## src/rtl/dsa_host_arbiter.sv

```systemverilog
// dsa_host_arbiter: two-requester round-robin arbiter in front of a single
// downstream host port. Writes are posted (one per cycle); a read holds the
// port in WAIT_RD until h_rvalid or a timeout, which answers with DEAD_BEEF.
//
// Ports:
//   clk, rst                  clock, asynchronous active-high reset
//   m0_*/m1_*                 requester ports (address/read/write/writedata in,
//                             waitrequest/readdata/readdatavalid out)
//   h_wr_en/h_rd_en/h_addr/h_wdata   registered host request
//   h_rdata/h_rvalid          host read return
//   grant, busy, err_cnt      status: last owner, WAIT_RD flag, timeout count
module dsa_host_arbiter #(
    parameter int unsigned ADDR_WIDTH = 16,
    parameter int unsigned RD_TIMEOUT = 255
) (
    input  logic                  clk,
    input  logic                  rst,

    input  logic [ADDR_WIDTH-1:0] m0_address,
    input  logic                  m0_read,
    input  logic                  m0_write,
    input  logic [31:0]           m0_writedata,
    output logic                  m0_waitrequest,
    output logic [31:0]           m0_readdata,
    output logic                  m0_readdatavalid,

    input  logic [ADDR_WIDTH-1:0] m1_address,
    input  logic                  m1_read,
    input  logic                  m1_write,
    input  logic [31:0]           m1_writedata,
    output logic                  m1_waitrequest,
    output logic [31:0]           m1_readdata,
    output logic                  m1_readdatavalid,

    output logic                  h_wr_en,
    output logic                  h_rd_en,
    output logic [15:0]           h_addr,
    output logic [31:0]           h_wdata,
    input  logic [31:0]           h_rdata,
    input  logic                  h_rvalid,

    output logic [1:0]            grant,
    output logic                  busy,
    output logic [7:0]            err_cnt
);

    localparam int unsigned CNT_W   = 10;
    localparam logic [CNT_W-1:0] TMO_LIMIT = CNT_W'(RD_TIMEOUT);
    localparam logic [31:0] TMO_DATA = 32'hDEAD_BEEF;

    typedef enum logic {
        IDLE    = 1'b0,
        WAIT_RD = 1'b1
    } state_t;

    state_t state, state_n;

    logic             last_grant, last_grant_n;   // 0 = m0, 1 = m1
    logic             owner, owner_n;             // requester of in-flight read
    logic [CNT_W-1:0] tmo_cnt, tmo_cnt_n;

    logic        h_wr_en_n, h_rd_en_n;
    logic [15:0] h_addr_n;
    logic [31:0] h_wdata_n;
    logic [31:0] m0_readdata_n, m1_readdata_n;
    logic        m0_readdatavalid_n, m1_readdatavalid_n;
    logic [1:0]  grant_n;
    logic [7:0]  err_cnt_n;

    // Arbitration: m1 wins only when it alone is pending or it is its turn.
    logic                  pend0, pend1, sel, accept;
    logic [ADDR_WIDTH-1:0] sel_addr;
    logic [31:0]           sel_wdata;
    logic                  sel_write;

    assign pend0  = m0_read | m0_write;
    assign pend1  = m1_read | m1_write;
    assign sel    = (pend0 && pend1) ? ~last_grant : pend1;
    assign accept = (state == IDLE) && !rst && (pend0 || pend1);

    assign sel_addr  = sel ? m1_address   : m0_address;
    assign sel_wdata = sel ? m1_writedata : m0_writedata;
    assign sel_write = sel ? m1_write     : m0_write;

    // Acceptance is signalled combinationally in the accept cycle.
    assign m0_waitrequest = !(accept && !sel);
    assign m1_waitrequest = !(accept &&  sel);

    assign busy = (state == WAIT_RD);

    // Next-state and next-output logic.
    always_comb begin
        state_n            = state;
        last_grant_n       = last_grant;
        owner_n            = owner;
        tmo_cnt_n          = tmo_cnt;
        h_wr_en_n          = 1'b0;
        h_rd_en_n          = 1'b0;
        h_addr_n           = h_addr;
        h_wdata_n          = h_wdata;
        m0_readdata_n      = m0_readdata;
        m1_readdata_n      = m1_readdata;
        m0_readdatavalid_n = 1'b0;
        m1_readdatavalid_n = 1'b0;
        grant_n            = grant;
        err_cnt_n          = err_cnt;

        case (state)
            IDLE: begin
                if (accept) begin
                    h_addr_n     = 16'(sel_addr);
                    h_wdata_n    = sel_wdata;
                    grant_n      = sel ? 2'b10 : 2'b01;
                    last_grant_n = sel;
                    owner_n      = sel;
                    // Write takes priority when read and write are both high.
                    if (sel_write) begin
                        h_wr_en_n = 1'b1;
                    end else begin
                        h_rd_en_n = 1'b1;
                        tmo_cnt_n = '0;
                        state_n   = WAIT_RD;
                    end
                end
            end

            WAIT_RD: begin
                if (h_rvalid || (tmo_cnt + CNT_W'(1) == TMO_LIMIT)) begin
                    state_n = IDLE;
                    if (owner) begin
                        m1_readdata_n      = h_rvalid ? h_rdata : TMO_DATA;
                        m1_readdatavalid_n = 1'b1;
                    end else begin
                        m0_readdata_n      = h_rvalid ? h_rdata : TMO_DATA;
                        m0_readdatavalid_n = 1'b1;
                    end
                    if (!h_rvalid && (err_cnt != 8'hFF)) begin
                        err_cnt_n = err_cnt + 8'd1;
                    end
                end else begin
                    tmo_cnt_n = tmo_cnt + CNT_W'(1);
                end
            end

            default: state_n = IDLE;
        endcase
    end

    // State and output registers.
    always_ff @(posedge clk or posedge rst) begin
        if (rst) begin
            state            <= IDLE;
            last_grant       <= 1'b1;
            owner            <= 1'b0;
            tmo_cnt          <= '0;
            h_wr_en          <= 1'b0;
            h_rd_en          <= 1'b0;
            h_addr           <= '0;
            h_wdata          <= '0;
            m0_readdata      <= '0;
            m1_readdata      <= '0;
            m0_readdatavalid <= 1'b0;
            m1_readdatavalid <= 1'b0;
            grant            <= 2'b00;
            err_cnt          <= '0;
        end else begin
            state            <= state_n;
            last_grant       <= last_grant_n;
            owner            <= owner_n;
            tmo_cnt          <= tmo_cnt_n;
            h_wr_en          <= h_wr_en_n;
            h_rd_en          <= h_rd_en_n;
            h_addr           <= h_addr_n;
            h_wdata          <= h_wdata_n;
            m0_readdata      <= m0_readdata_n;
            m1_readdata      <= m1_readdata_n;
            m0_readdatavalid <= m0_readdatavalid_n;
            m1_readdatavalid <= m1_readdatavalid_n;
            grant            <= grant_n;
            err_cnt          <= err_cnt_n;
        end
    end

endmodule

```

## config.mk

```make
export PLATFORM = asap7
export DESIGN_NAME = dsa_host_arbiter
export DESIGN_NICKNAME = d
export VERILOG_FILES = /design/src/rtl/dsa_host_arbiter.sv
export SDC_FILE = /design/constraint.sdc
export NUM_CORES = 1
export LEC_CHECK = 0
export BUFFER_PORTS_ARGS = -buffer_cell BUFx2_ASAP7_75t_R
export CAP_MARGIN = 20
export CORE_MARGIN = 1
export CORE_UTILIZATION = 56
export CORNER = BC
export DETAILED_ROUTE_END_ITERATION = 10
export PLACE_DENSITY = 0.92
export SYNTH_ARGS = -nofsm -noshare
export SYNTH_HDL_FRONTEND = slang
export SYNTH_SLANG_ARGS = --single-unit
```

## constraint.sdc

```tcl
# times in ps, capacitances in fF
create_clock -name clk -period 780 [get_ports clk]
set_clock_uncertainty 15 [all_clocks]
set_input_delay 78 -clock clk [delete_from_list [all_inputs] [get_ports clk]]
set_output_delay 78 -clock clk [all_outputs]
set_load 5 [all_outputs]
```

==> results of run 1 <==
==> power groups by stage <==
stage / Clock (mW) / Combinational [mW] / Sequential (mW)
6_report: 0.261 / 0.515 / 0.475
5_1_grt: 0.271 / 0.536 / 0.481
4_1_cts: 0.263 / 0.516 / 0.475
3_5_place_dp: 0 / 0.515 / 0.480
3_3_place_gp: 0 / 0.510 / 0.477
2_1_floorplan: 0 / 0.373 / 0.469
==> stage by stage <==
step / utilization, % / cell area [sq um] / hold slack [ps] / worst slack (ps) / cells
6_report: 74.4 / 133 / 13.4 / 390 / 1241
5_1_grt: 74.4 / 133 / 11.6 / 374 / 1241
4_1_cts: 74.3 / 133 / 13.1 / 390 / 1240
3_5_place_dp: 71.6 / 128 / 24.3 / 405 / 1210
3_3_place_gp: 71.6 / 128 / 24.0 / 402 / 1210
2_1_floorplan: - / 109 / 22.9 / 192 / 891
==> state kept, by name, indices dropped and copies added, names as in the netlist <==
name and count:
h_wdata 32, m0_readdata 32, m1_readdata 32, h_addr 16, tmo_cnt 10, err_cnt 8
grant 2, busy 1, h_rd_en 1, h_wr_en 1, last_grant 1, m0_readdatavalid 1
m1_readdatavalid 1
==> critical path: stages (launching register included) <==
cell and delay [ps]:
DFFASRHQNx1 74, AND3x1 89, NAND2x1 35, BUFx2 25
==> how the worst max path moves through the flow <==
stage / end / slack, ps / cells past startpoint
global route: m0_waitrequest / 374 / 3
global placement: m0_waitrequest / 402 / 5
detailed placement: m0_waitrequest / 405 / 5
finish: m0_waitrequest / 390 / 3
floorplan: m1_waitrequest / 192 / 4
CTS: m0_waitrequest / 390 / 3
==> final cells by class <==
cell class	count	area [sq um]
timing repair buffer	268	19.8
tie	138	6.04
clock inverter	9	0.773
fill	879	45.7
multi-input combinational	351	37.5
tap	98	2.86
sequential	138	52.3
inverter	218	9.56
clock buffer	21	4.08
==> kinds of logic after synthesis <==
family,synth area share [%]
buffers and inverters,12.6
AOI/OAI and AO/OA,20.8
and+or+nand+nor,14.0
DFF,51.0
xor gates and xnor gates,1.62
other,0.0426
==> metal layers <==
metal | vias up | GRT usage (%) | share of wire, %
M1 | 2996 | - | -
M2 | 4133 | 26.4 | 31
M3 | 759 | 20.7 | 44
M4 | 123 | 7.32 | 20
M5 | 2 | 3.49 | 4.4
M6 | 0 | 0 | 0
M7 | - | 0 | 0
==> layout by cell type (no fill, tap or decap), drive strengths merged <==
cell type / count
OR2: 5
AO32: 18
INV: 227
OR4: 9
AND4: 2
TIEHI: 138
AO21: 6
XNOR2: 10
OAI22: 1
NAND3: 1
NOR3: 1
DFFASRHQN: 138
NOR2: 8
AO221: 2
OA211: 51
NAND2: 52
AND5: 2
OA21: 2
OR3: 11
BUF: 289
AND2: 6
AND3: 59
AOI21: 97
OR5: 1
OAI21: 7
==> results.tsv, run 1 <==
metric	value	unit
Inserted Clock Buffers	17	
Synth top area share	51.0	%
share of cells above drive strength 1	33.1	%
Fmax	2560	MHz
max-cap violation count	0	
Post-synth ARST share	100	%
# diodes	0	
Rows	49	
CTS tree	done	
# H-tree levels	4	
Final Hold Fails	0	
sequential share of the synthesized area	51.0	%
Power, Total	1.25	mW
CP Launch Type	register	
Worst-Skew Late Latency	62	ps
clock root cell	BUFx4	
vias in the first global route	7543	
worst relative slew slack	30.3	%
R2R Path End	m1_readdata[24]	
core area	179	sq um
Remaining DRCs	0	
Vias/cell	6.46	
TritonRoute pass-1 iters	6	
1st-iter DRT viols	234	
Pwr per Cell Area	9410	nW/um^2
top_reg_cell synth	DFFASRHQNx1	
maximum vdd drop	2.91	mV
Die X	15.5	um
final setup vio count	0	
post-CTS sizing	0	
RSZ-0062 raised after global routing	false	
worst r2r src	busy	
post-route ant nets	0	
flops & latches, synth	138	
Critical Path Sink Type	output pin	
Starting Density	57.4	%
Worst-Margin Slew	223	ps
largest cells by area after synthesis	DFFASRHQNx1 (51%), AOI21x1 (11%), INVx1 (9.3%)	
Hold-fix buffers, CTS	0	
Worst-path clk slew	14	ps
Synth Area per Inst	0.136	sq um
vias	8013	
Clock Tree Buf Depth	2	
Critical Path AT	297	ps
die height	15.5	um
io pins	264	
Clk network pwr share	20.9	%
Mapped Area	103	sq um
sw frac	41.0	%
CTS Sinks	138	
M2 Wirelength	722	um
Post-CTS Setup Bufs	0	
M4 Wirelength	460	um
top-count cell post-synth	INVx1	
number of I/O port buffers	263	
Crit Path Max Fanout	53	
Combinational Power Share	41.2	%
min cycle time layout	390	ps
R2R Setup Slk	439	ps
class of the worst hold path	in -> async	
detailed placement HPWL	1.74	mm
final period utilization	50.0	%
Post-synth top cells	INVx1 (218), DFFASRHQNx1 (138), AOI21x1 (97)	
total track usage	11.6	%
status	finished clean	
sequential share of power	37.9	%
Synth area leader	DFFASRHQNx1	
routability cong.	0.566	
M3 routed WL	1.02	mm
synthesized instance count	754	
P_leak	63.5	nW
total negative slack	0	ps
switching pwr	513	uW
final wirelength	2.30	mm
critical path class	reg -> out	
global-route wire length before repair	3.67	mm
post-synth cell types	28	
die footprint	241	sq um
number of nets in the layout	1267	
grt total ovfl	0	
Routed wire per std cell	1.85	um
Critical Path RT	687	ps
Critical path origin	busy	
largest net degree at the start of global routing	119	
P_int	738	uW
area grow syn2layout	29.6	%
YS warnings	1	
Slew Limit Fails	0	
R2R depth	4	
(Power assumes the default switching activity.)
==> run 2, diff against run 1 <==
--- a/config.mk
+++ b/config.mk
@@ -8,10 +8,10 @@
 export BUFFER_PORTS_ARGS = -buffer_cell BUFx2_ASAP7_75t_R
 export CAP_MARGIN = 20
 export CORE_MARGIN = 1
-export CORE_UTILIZATION = 56
+export CORE_UTILIZATION = 52
 export CORNER = BC
 export DETAILED_ROUTE_END_ITERATION = 10
-export PLACE_DENSITY = 0.92
+export PLACE_DENSITY = 0.87
 export SYNTH_ARGS = -nofsm -noshare
 export SYNTH_HDL_FRONTEND = slang
 export SYNTH_SLANG_ARGS = --single-unit
==> constraint.sdc (replaced) <==
# times in ps, capacitances in fF
create_clock -name clk -period 360 [get_ports clk]
set_clock_uncertainty 15 [all_clocks]
set_input_delay 36 -clock clk [delete_from_list [all_inputs] [get_ports clk]]
set_output_delay 36 -clock clk [all_outputs]
set_load 5 [all_outputs]
==> run 2 against run 1 <==
Effect of this change:
- cell count increased by 23%
- sequential cell count unchanged
- first-iteration DRC count increased by 7.7%
- register-to-register slack got worse by 370 ps
- cell area increased by 17%
- clock power increased by 130%
- worst setup slack got worse by 360 ps
- via count increased by 22%
- total power increased by 130%
- sequential power increased by 120%
- largest cell class unchanged
==> results.tsv, run 2 (same netlist as run 1, synthesis figures left out) <==
metric	value	unit	change
crit path cell chain	OAI22x1 -> BUFx6f -> OR2x2 -> BUFx2		was AND3x1 -> NAND2x1 -> BUFx2
Critical Path Sink Type	output pin		unchanged
worst relative slew slack	39.5	%	was 30.3%
Pwr per Cell Area	18800	nW/um^2	was 9410 nW/um^2
M4 Usage GRT	6.82	%	was 7.32%
Clock Tree Buf Depth	2		unchanged
clock root cell	BUFx4		unchanged
die footprint	257	sq um	was 241 sq um
number of nets in the layout	1545		was 1267
R2R Path End	m1_readdata[14]		was m1_readdata[24]
max-cap violation count	0		unchanged
placed inst area	129	sq um	was 128 sq um
critical path's slowest cell	DFFASRHQNx1		was AND3x1
post-route ant nets	0		unchanged
class of the worst hold path	in -> reg		was in -> async
Routed wire per std cell	2.00	um	was 1.85 um
area grow syn2layout	51.6	%	was 29.6%
routability cong.	0.572		was 0.566
Largest regs	h_wdata: 32 flops, m0_readdata: 32 flops, m1_readdata: 32 flops		unchanged
global-route wire length before repair	4.66	mm	was 3.67 mm
WHS Path Cells	5		
commonest non-fill, non-tap cell in the layout	BUFx2		unchanged
critical path class	reg -> out		unchanged
post-CTS sizing	0		unchanged
Hold-fix buffers, CTS	253		was 0
largest net degree at the start of global routing	139		was 119
die height	16.0	um	was 15.5 um
P_leak	76.4	nW	was 63.5 nW
Critical Path RT	309	ps	was 687 ps
Worst-Margin Slew	193	ps	was 223 ps
R2R Setup Slk	69	ps	was 439 ps
min cycle time layout	327	ps	
CTS tree	done		unchanged
pre-CTS WS	88.6	ps	was 405 ps
Remaining DRCs	0		unchanged
1st-iter DRT viols	252		was 234
Fmax	3060	MHz	
CTS Sinks	138		unchanged
Crit Path Max Fanout	98		was 53
grt peak-use layer	M2		unchanged
routing usage on M3	28.4	%	was 20.7%
vias	9797		was 8013
commonest cells after routing, fill and taps aside	BUFx2 (534), INVx1 (217), DFFASRHQNx1 (138), TIEHIx1 (138), AOI21x1 (97)		was BUFx2 (264), INVx1 (217), DFFASRHQNx1 (138), TIEHIx1 (138), AOI21x1 (97)
worst r2r src	tmo_cnt[2]		was busy
Starting Density	53.3	%	was 57.4%
Final Hold Fails	0		unchanged
RSZ-0062 raised after global routing	false		unchanged
R2R depth	6		was 4
vias in the first global route	9196		was 7543
io pins	264		unchanged
Critical Path AT	276	ps	was 297 ps
Slew Limit Fails	0		unchanged
Rows	51		was 49
share of cells above drive strength 1	46.2	%	was 33.1%
Hold Slack	1.52	ps	was 13.4 ps
CP Launch Type	register		unchanged
Worst-path clk slew	13	ps	was 14 ps
Critical path origin	last_grant		was busy
status	finished clean		unchanged
detailed placement HPWL	1.75	mm	was 1.74 mm
total track usage	13.9	%	was 11.6%
Inserted Clock Buffers	17		unchanged
maximum vdd drop	6.93	mV	was 2.91 mV
core area	193	sq um	was 179 sq um
Fillers	666		was 879
total negative slack	0	ps	unchanged
final period utilization	90.8	%	
Worst-Skew Late Latency	62	ps	about the same
Critical Path End	m1_waitrequest		was m0_waitrequest
final wirelength	3.06	mm	was 2.30 mm
fin area	156	sq um	was 133 sq um
Die X	16.0	um	was 15.5 um
# diodes	0		unchanged
Worst path max stage delay	57	ps	was 89 ps
number of I/O port buffers	263		unchanged
TritonRoute pass-1 iters	4		was 6
grt total ovfl	0		unchanged
# H-tree levels	4		unchanged
Post-CTS Setup Bufs	0		unchanged
grt M2 use	29.4	%	was 26.4%
Vias/cell	6.42		was 6.46
final setup vio count	0		unchanged
Final WS setup	33.3	ps	was 390 ps
## run 2: cell types whose count changed in the layout (fill, tap and decap cells not counted)
cell	before	now
CKINVDCx6p67	0	6
BUFx8	1	0
CKINVDCx8	0	1
BUFx12f	1	0
BUFx6f	1	3
INVx3	5	2
CKINVDCx5p33	0	2
BUFx2	264	534
INVx5	3	4
INVx4	2	1
BUFx3	3	9
BUFx12	2	0
## run 2: worst max-delay path: cells and delay by family (launching register included)
kind                   cells  cell delay [ps]
AOI/OAI and AO/OA          1               21
DFF                        1               57
and+or+nand+nor            1               38
buffers and inverters      2               55
## run 2: layout make-up
class                           instances  area [sq um]  area share [%]
Clock inverter                         15          3.63            2.33
Sequential cell                       138          52.3            33.6
Clock buffer                           17          3.37            2.17
Multi-Input combinational cell        351          37.5            24.1
Timing Repair Buffer                  546          40.2            25.8
Tap cell                              102          2.97            1.91
Inverter                              218          9.56            6.15
Tie cell                              138          6.04            3.88
## run 2: per-stage QoR
stage | std cells | utilization (%) | total power [mW]
finish | 1525 | 80.7 | 2.93
global route | 1525 | 80.7 | 3.00
CTS | 1507 | 80.1 | 2.89
detailed placement | 1222 | 66.9 | 2.15
global placement | 1222 | 66.9 | 2.14
floorplan | 891 | - | 1.82
## run 2: metal layers
layer | routed length (um) | part of all wire, % | vias to the layer above
M6 | 0 | 0 | 0
M3 | 1550 | 51 | 974
M4 | 474 | 16 | 142
M1 | - | - | 3555
M5 | 114 | 3.7 | 0
M2 | 919 | 30 | 5126
M7 | 0 | 0 | -
## run 2: how the worst min path moves through the flow
stage,start,slack [ps],end
global route,h_rdata[27],0.3,m0_readdata[27]
finish,h_rdata[13],2,m0_readdata[13]
floorplan,err_cnt[7],23,err_cnt[7]
global placement,h_wdata[24],24,h_wdata[24]
CTS,h_rdata[18],-13,m1_readdata[18]
detailed placement,h_wdata[21],24,h_wdata[21]
## run 2: power by group
| part | total [mW] | switching (mW) | leakage (nW) | internal, mW |
|---|---|---|---|---|
| sequential | 1.04 | 0.182 | 16.4 | 0.855 |
| combinational | 1.30 | 0.768 | 55.3 | 0.529 |
| clock | 0.596 | 0.295 | 4.67 | 0.301 |
==> run 3, diff against run 2 <==
--- a/config.mk
+++ b/config.mk
@@ -8,10 +8,12 @@
 export BUFFER_PORTS_ARGS = -buffer_cell BUFx2_ASAP7_75t_R
 export CAP_MARGIN = 20
 export CORE_MARGIN = 1
-export CORE_UTILIZATION = 52
+export CORE_UTILIZATION = 54
 export CORNER = BC
+export CTS_BUF_LIST = BUFx4_ASAP7_75t_R
 export DETAILED_ROUTE_END_ITERATION = 10
-export PLACE_DENSITY = 0.87
+export MAX_ROUTING_LAYER = M5
+export PLACE_DENSITY = 0.89
 export SYNTH_ARGS = -nofsm -noshare
 export SYNTH_HDL_FRONTEND = slang
 export SYNTH_SLANG_ARGS = --single-unit
==> constraint.sdc (replaced) <==
# times in ps, capacitances in fF
create_clock -name clk -period 320 [get_ports clk]
set_clock_uncertainty 15 [all_clocks]
set_input_delay 32 -clock clk [delete_from_list [all_inputs] [get_ports clk]]
set_output_delay 32 -clock clk [all_outputs]
set_load 5 [all_outputs]
==> run 3 against run 2 <==
Effect of this change:
- sequential share of layout area rose by 0.94 points
- count of clock-buffer cells in the layout unchanged
- sequential power is 12% higher
- cell area is 2.7% lower
- sequential cell count is the same
- global-route usage grew 5.6 points
- routed wire length is 2.2% higher
- critical path depth stayed put
- hold slack worse by 0.096 ps
- worst setup slack got worse by 8.4 ps
- clock power down 30%
- utilization grew 0.95 points
==> results.tsv, run 3 (same netlist as run 1, synthesis figures left out) <==
metric	value	unit	change
vias in the first global route	9401		was 9196
detailed placement HPWL	1.73	mm	was 1.75 mm
M2 Wirelength	922	um	was 919 um
Crit Path Max Fanout	53		was 98
largest net degree at the start of global routing	139		unchanged
grt total ovfl	0		unchanged
total track usage	19.5	%	was 13.9%
max-cap violation count	0		unchanged
Clk network pwr share	13.7	%	was 20.4%
Pwr per Cell Area	20100	nW/um^2	was 18800 nW/um^2
Rows	50		was 51
min cycle time layout	295	ps	
Post-CTS Setup Bufs	0		unchanged
Worst-Skew Late Latency	56	ps	was 62 ps
Largest regs	h_wdata: 32 flops, m0_readdata: 32 flops, m1_readdata: 32 flops		unchanged
status	finished clean		unchanged
switching pwr	1.34	mW	was 1.25 mW
vias	9969		was 9797
Worst path max stage delay	78	ps	was 57 ps
class of the worst hold path	in -> reg		unchanged
sw frac	44.0	%	was 42.5%
Critical Path AT	248	ps	was 276 ps
WHS Path Cells	5		unchanged
critical path's slowest cell	DFFASRHQNx1		unchanged
Finished Core Util	81.7	%	was 80.7%
Die X	15.8	um	was 16.0 um
share of cells above drive strength 1	45.9	%	was 46.2%
Fmax	3390	MHz	
P_leak	73.9	nW	was 76.4 nW
Combinational Power Share	48.0	%	was 44.2%
P_int	1.70	mW	was 1.69 mW
die height	15.8	um	was 16.0 um
total negative slack	0	ps	unchanged
Slew Limit Fails	0		unchanged
worst relative slew slack	44.7	%	was 39.5%
pre-CTS WS	65.5	ps	was 88.6 ps
CP Launch Type	register		unchanged
Inserted Clock Buffers	17		unchanged
TritonRoute pass-1 iters	4		unchanged
commonest cells after routing, fill and taps aside	BUFx2 (524), INVx1 (217), DFFASRHQNx1 (138), TIEHIx1 (138), AOI21x1 (97)		was BUFx2 (534), INVx1 (217), DFFASRHQNx1 (138), TIEHIx1 (138), AOI21x1 (97)
M4 Wirelength	466	um	was 474 um
Vias/cell	6.58		was 6.42
R2R depth	7		was 6
maximum vdd drop	6.08	mV	was 6.93 mV
Critical Path RT	273	ps	was 309 ps
Hold Slack	1.43	ps	was 1.52 ps
RSZ-0062 raised after global routing	false		unchanged
R2R Setup Slk	29	ps	was 69 ps
Starting Density	55.4	%	was 53.3%
final wirelength	3.12	mm	was 3.06 mm
post-route ant nets	0		unchanged
worst hold start	h_rdata[26]		was h_rdata[13]
crit path cell chain	AND3x1 -> BUFx3 -> NAND2x1 -> BUFx2		was OAI22x1 -> BUFx6f -> OR2x2 -> BUFx2
Critical Path Sink Type	output pin		unchanged
routability cong.	0.647		was 0.572
io pins	264		unchanged
Routed wire per std cell	2.06	um	was 2.00 um
commonest non-fill, non-tap cell in the layout	BUFx2		unchanged
core area	185	sq um	was 193 sq um
R2R Path End	h_wdata[16]		was m1_readdata[14]
Final WS setup	24.9	ps	was 33.3 ps
final period utilization	92.2	%	
Final Hold Fails	0		unchanged
Worst-Margin Slew	177	ps	was 193 ps
Clock Tree Buf Depth	2		unchanged
1st-iter DRT viols	345		was 252
critical path class	reg -> out		unchanged
post-CTS sizing	0		unchanged
worst r2r src	last_grant		was tmo_cnt[2]
M3 routed WL	1.57	mm	was 1.55 mm
area grow syn2layout	47.5	%	was 51.6%
number of I/O port buffers	263		unchanged
sequential share of power	38.3	%	was 35.4%
clock root cell	BUFx4		unchanged
placed inst area	129	sq um	about the same
# diodes	0		unchanged
# H-tree levels	4		unchanged
number of nets in the layout	1537		was 1545
CTS Sinks	138		unchanged
fin area	151	sq um	was 156 sq um
CTS tree	done		unchanged
Remaining DRCs	0		unchanged
final setup vio count	0		unchanged
die footprint	249	sq um	was 257 sq um
Worst-path clk slew	19	ps	was 13 ps
Fillers	682		was 666
Hold EP	m0_readdata[26]		was m0_readdata[13]
global-route wire length before repair	4.74	mm	was 4.66 mm
[run 3: cell types whose count changed in the layout (fill, tap and decap cells not counted), sizes merged]
cell,delta
INV,+8
BUF,-8
CKINVDC,-8
[run 3: metrics by stage]
step / power (mW) / std cells
after global routing: 3.11 / 1515
after CTS: 2.98 / 1504
after detailed placement: 2.42 / 1221
after global placement: 2.40 / 1221
final: 3.04 / 1515
after floorplan: 2.04 / 891
[run 3: what timing repair did]
action,4_1_cts,5_1_grt
endpoints found under the setup margin,0,0
hold endpoints to repair,114,66
hold buffers,251,10
[run 3: power groups by stage]
stage / Combinational (mW) / Clock [mW] / Sequential, mW
after floorplan: 0.908 / 0 / 1.14
after global placement: 1.24 / 0 / 1.16
after detailed placement: 1.25 / 0 / 1.17
after CTS: 1.41 / 0.413 / 1.15
after global routing: 1.50 / 0.434 / 1.17
final: 1.46 / 0.418 / 1.16
[run 3: critical path: cells and delay by family, from the launching register on]
| family | cells | cell delay [ps] |
|---|---|---|
| flops | 1 | 78 |
| simple gates | 2 | 46 |
| buf+inv | 2 | 53 |
[run 3: worst max path at each step]
stage	startpoint	endpoint	slack [ps]	depth (start not counted)
finish	busy	m0_waitrequest	25	4
global route	busy	m0_waitrequest	18	4
floorplan	rst	tmo_cnt[7]	38	6
global placement	tmo_cnt[2]	m1_readdata[30]	69	6
CTS	busy	m0_waitrequest	35	4
detailed placement	tmo_cnt[2]	m1_readdata[9]	65	6
[run 3: cell type report]
class,instances,area [sq um],area share [%]
inverter,218,9.56,6.32
clock buffer,17,1.74,1.15
tie,138,6.04,3.99
timing repair buffer,538,39.8,26.3
tap,100,2.92,1.93
multi-input combinational,351,37.5,24.8
sequential,138,52.3,34.6
clock inverter,15,1.41,0.935
[run 3: per-layer routing]
metal / up-vias / track usage, % / part of all wire (%)
M1: 3537 / - / -
M2: 5257 / 31.3 / 30
M3: 1015 / 30.8 / 50
M4: 160 / 6.06 / 15
M5: 0 / 5.50 / 5.4
M6: 0 / - / 0
M7: - / - / 0
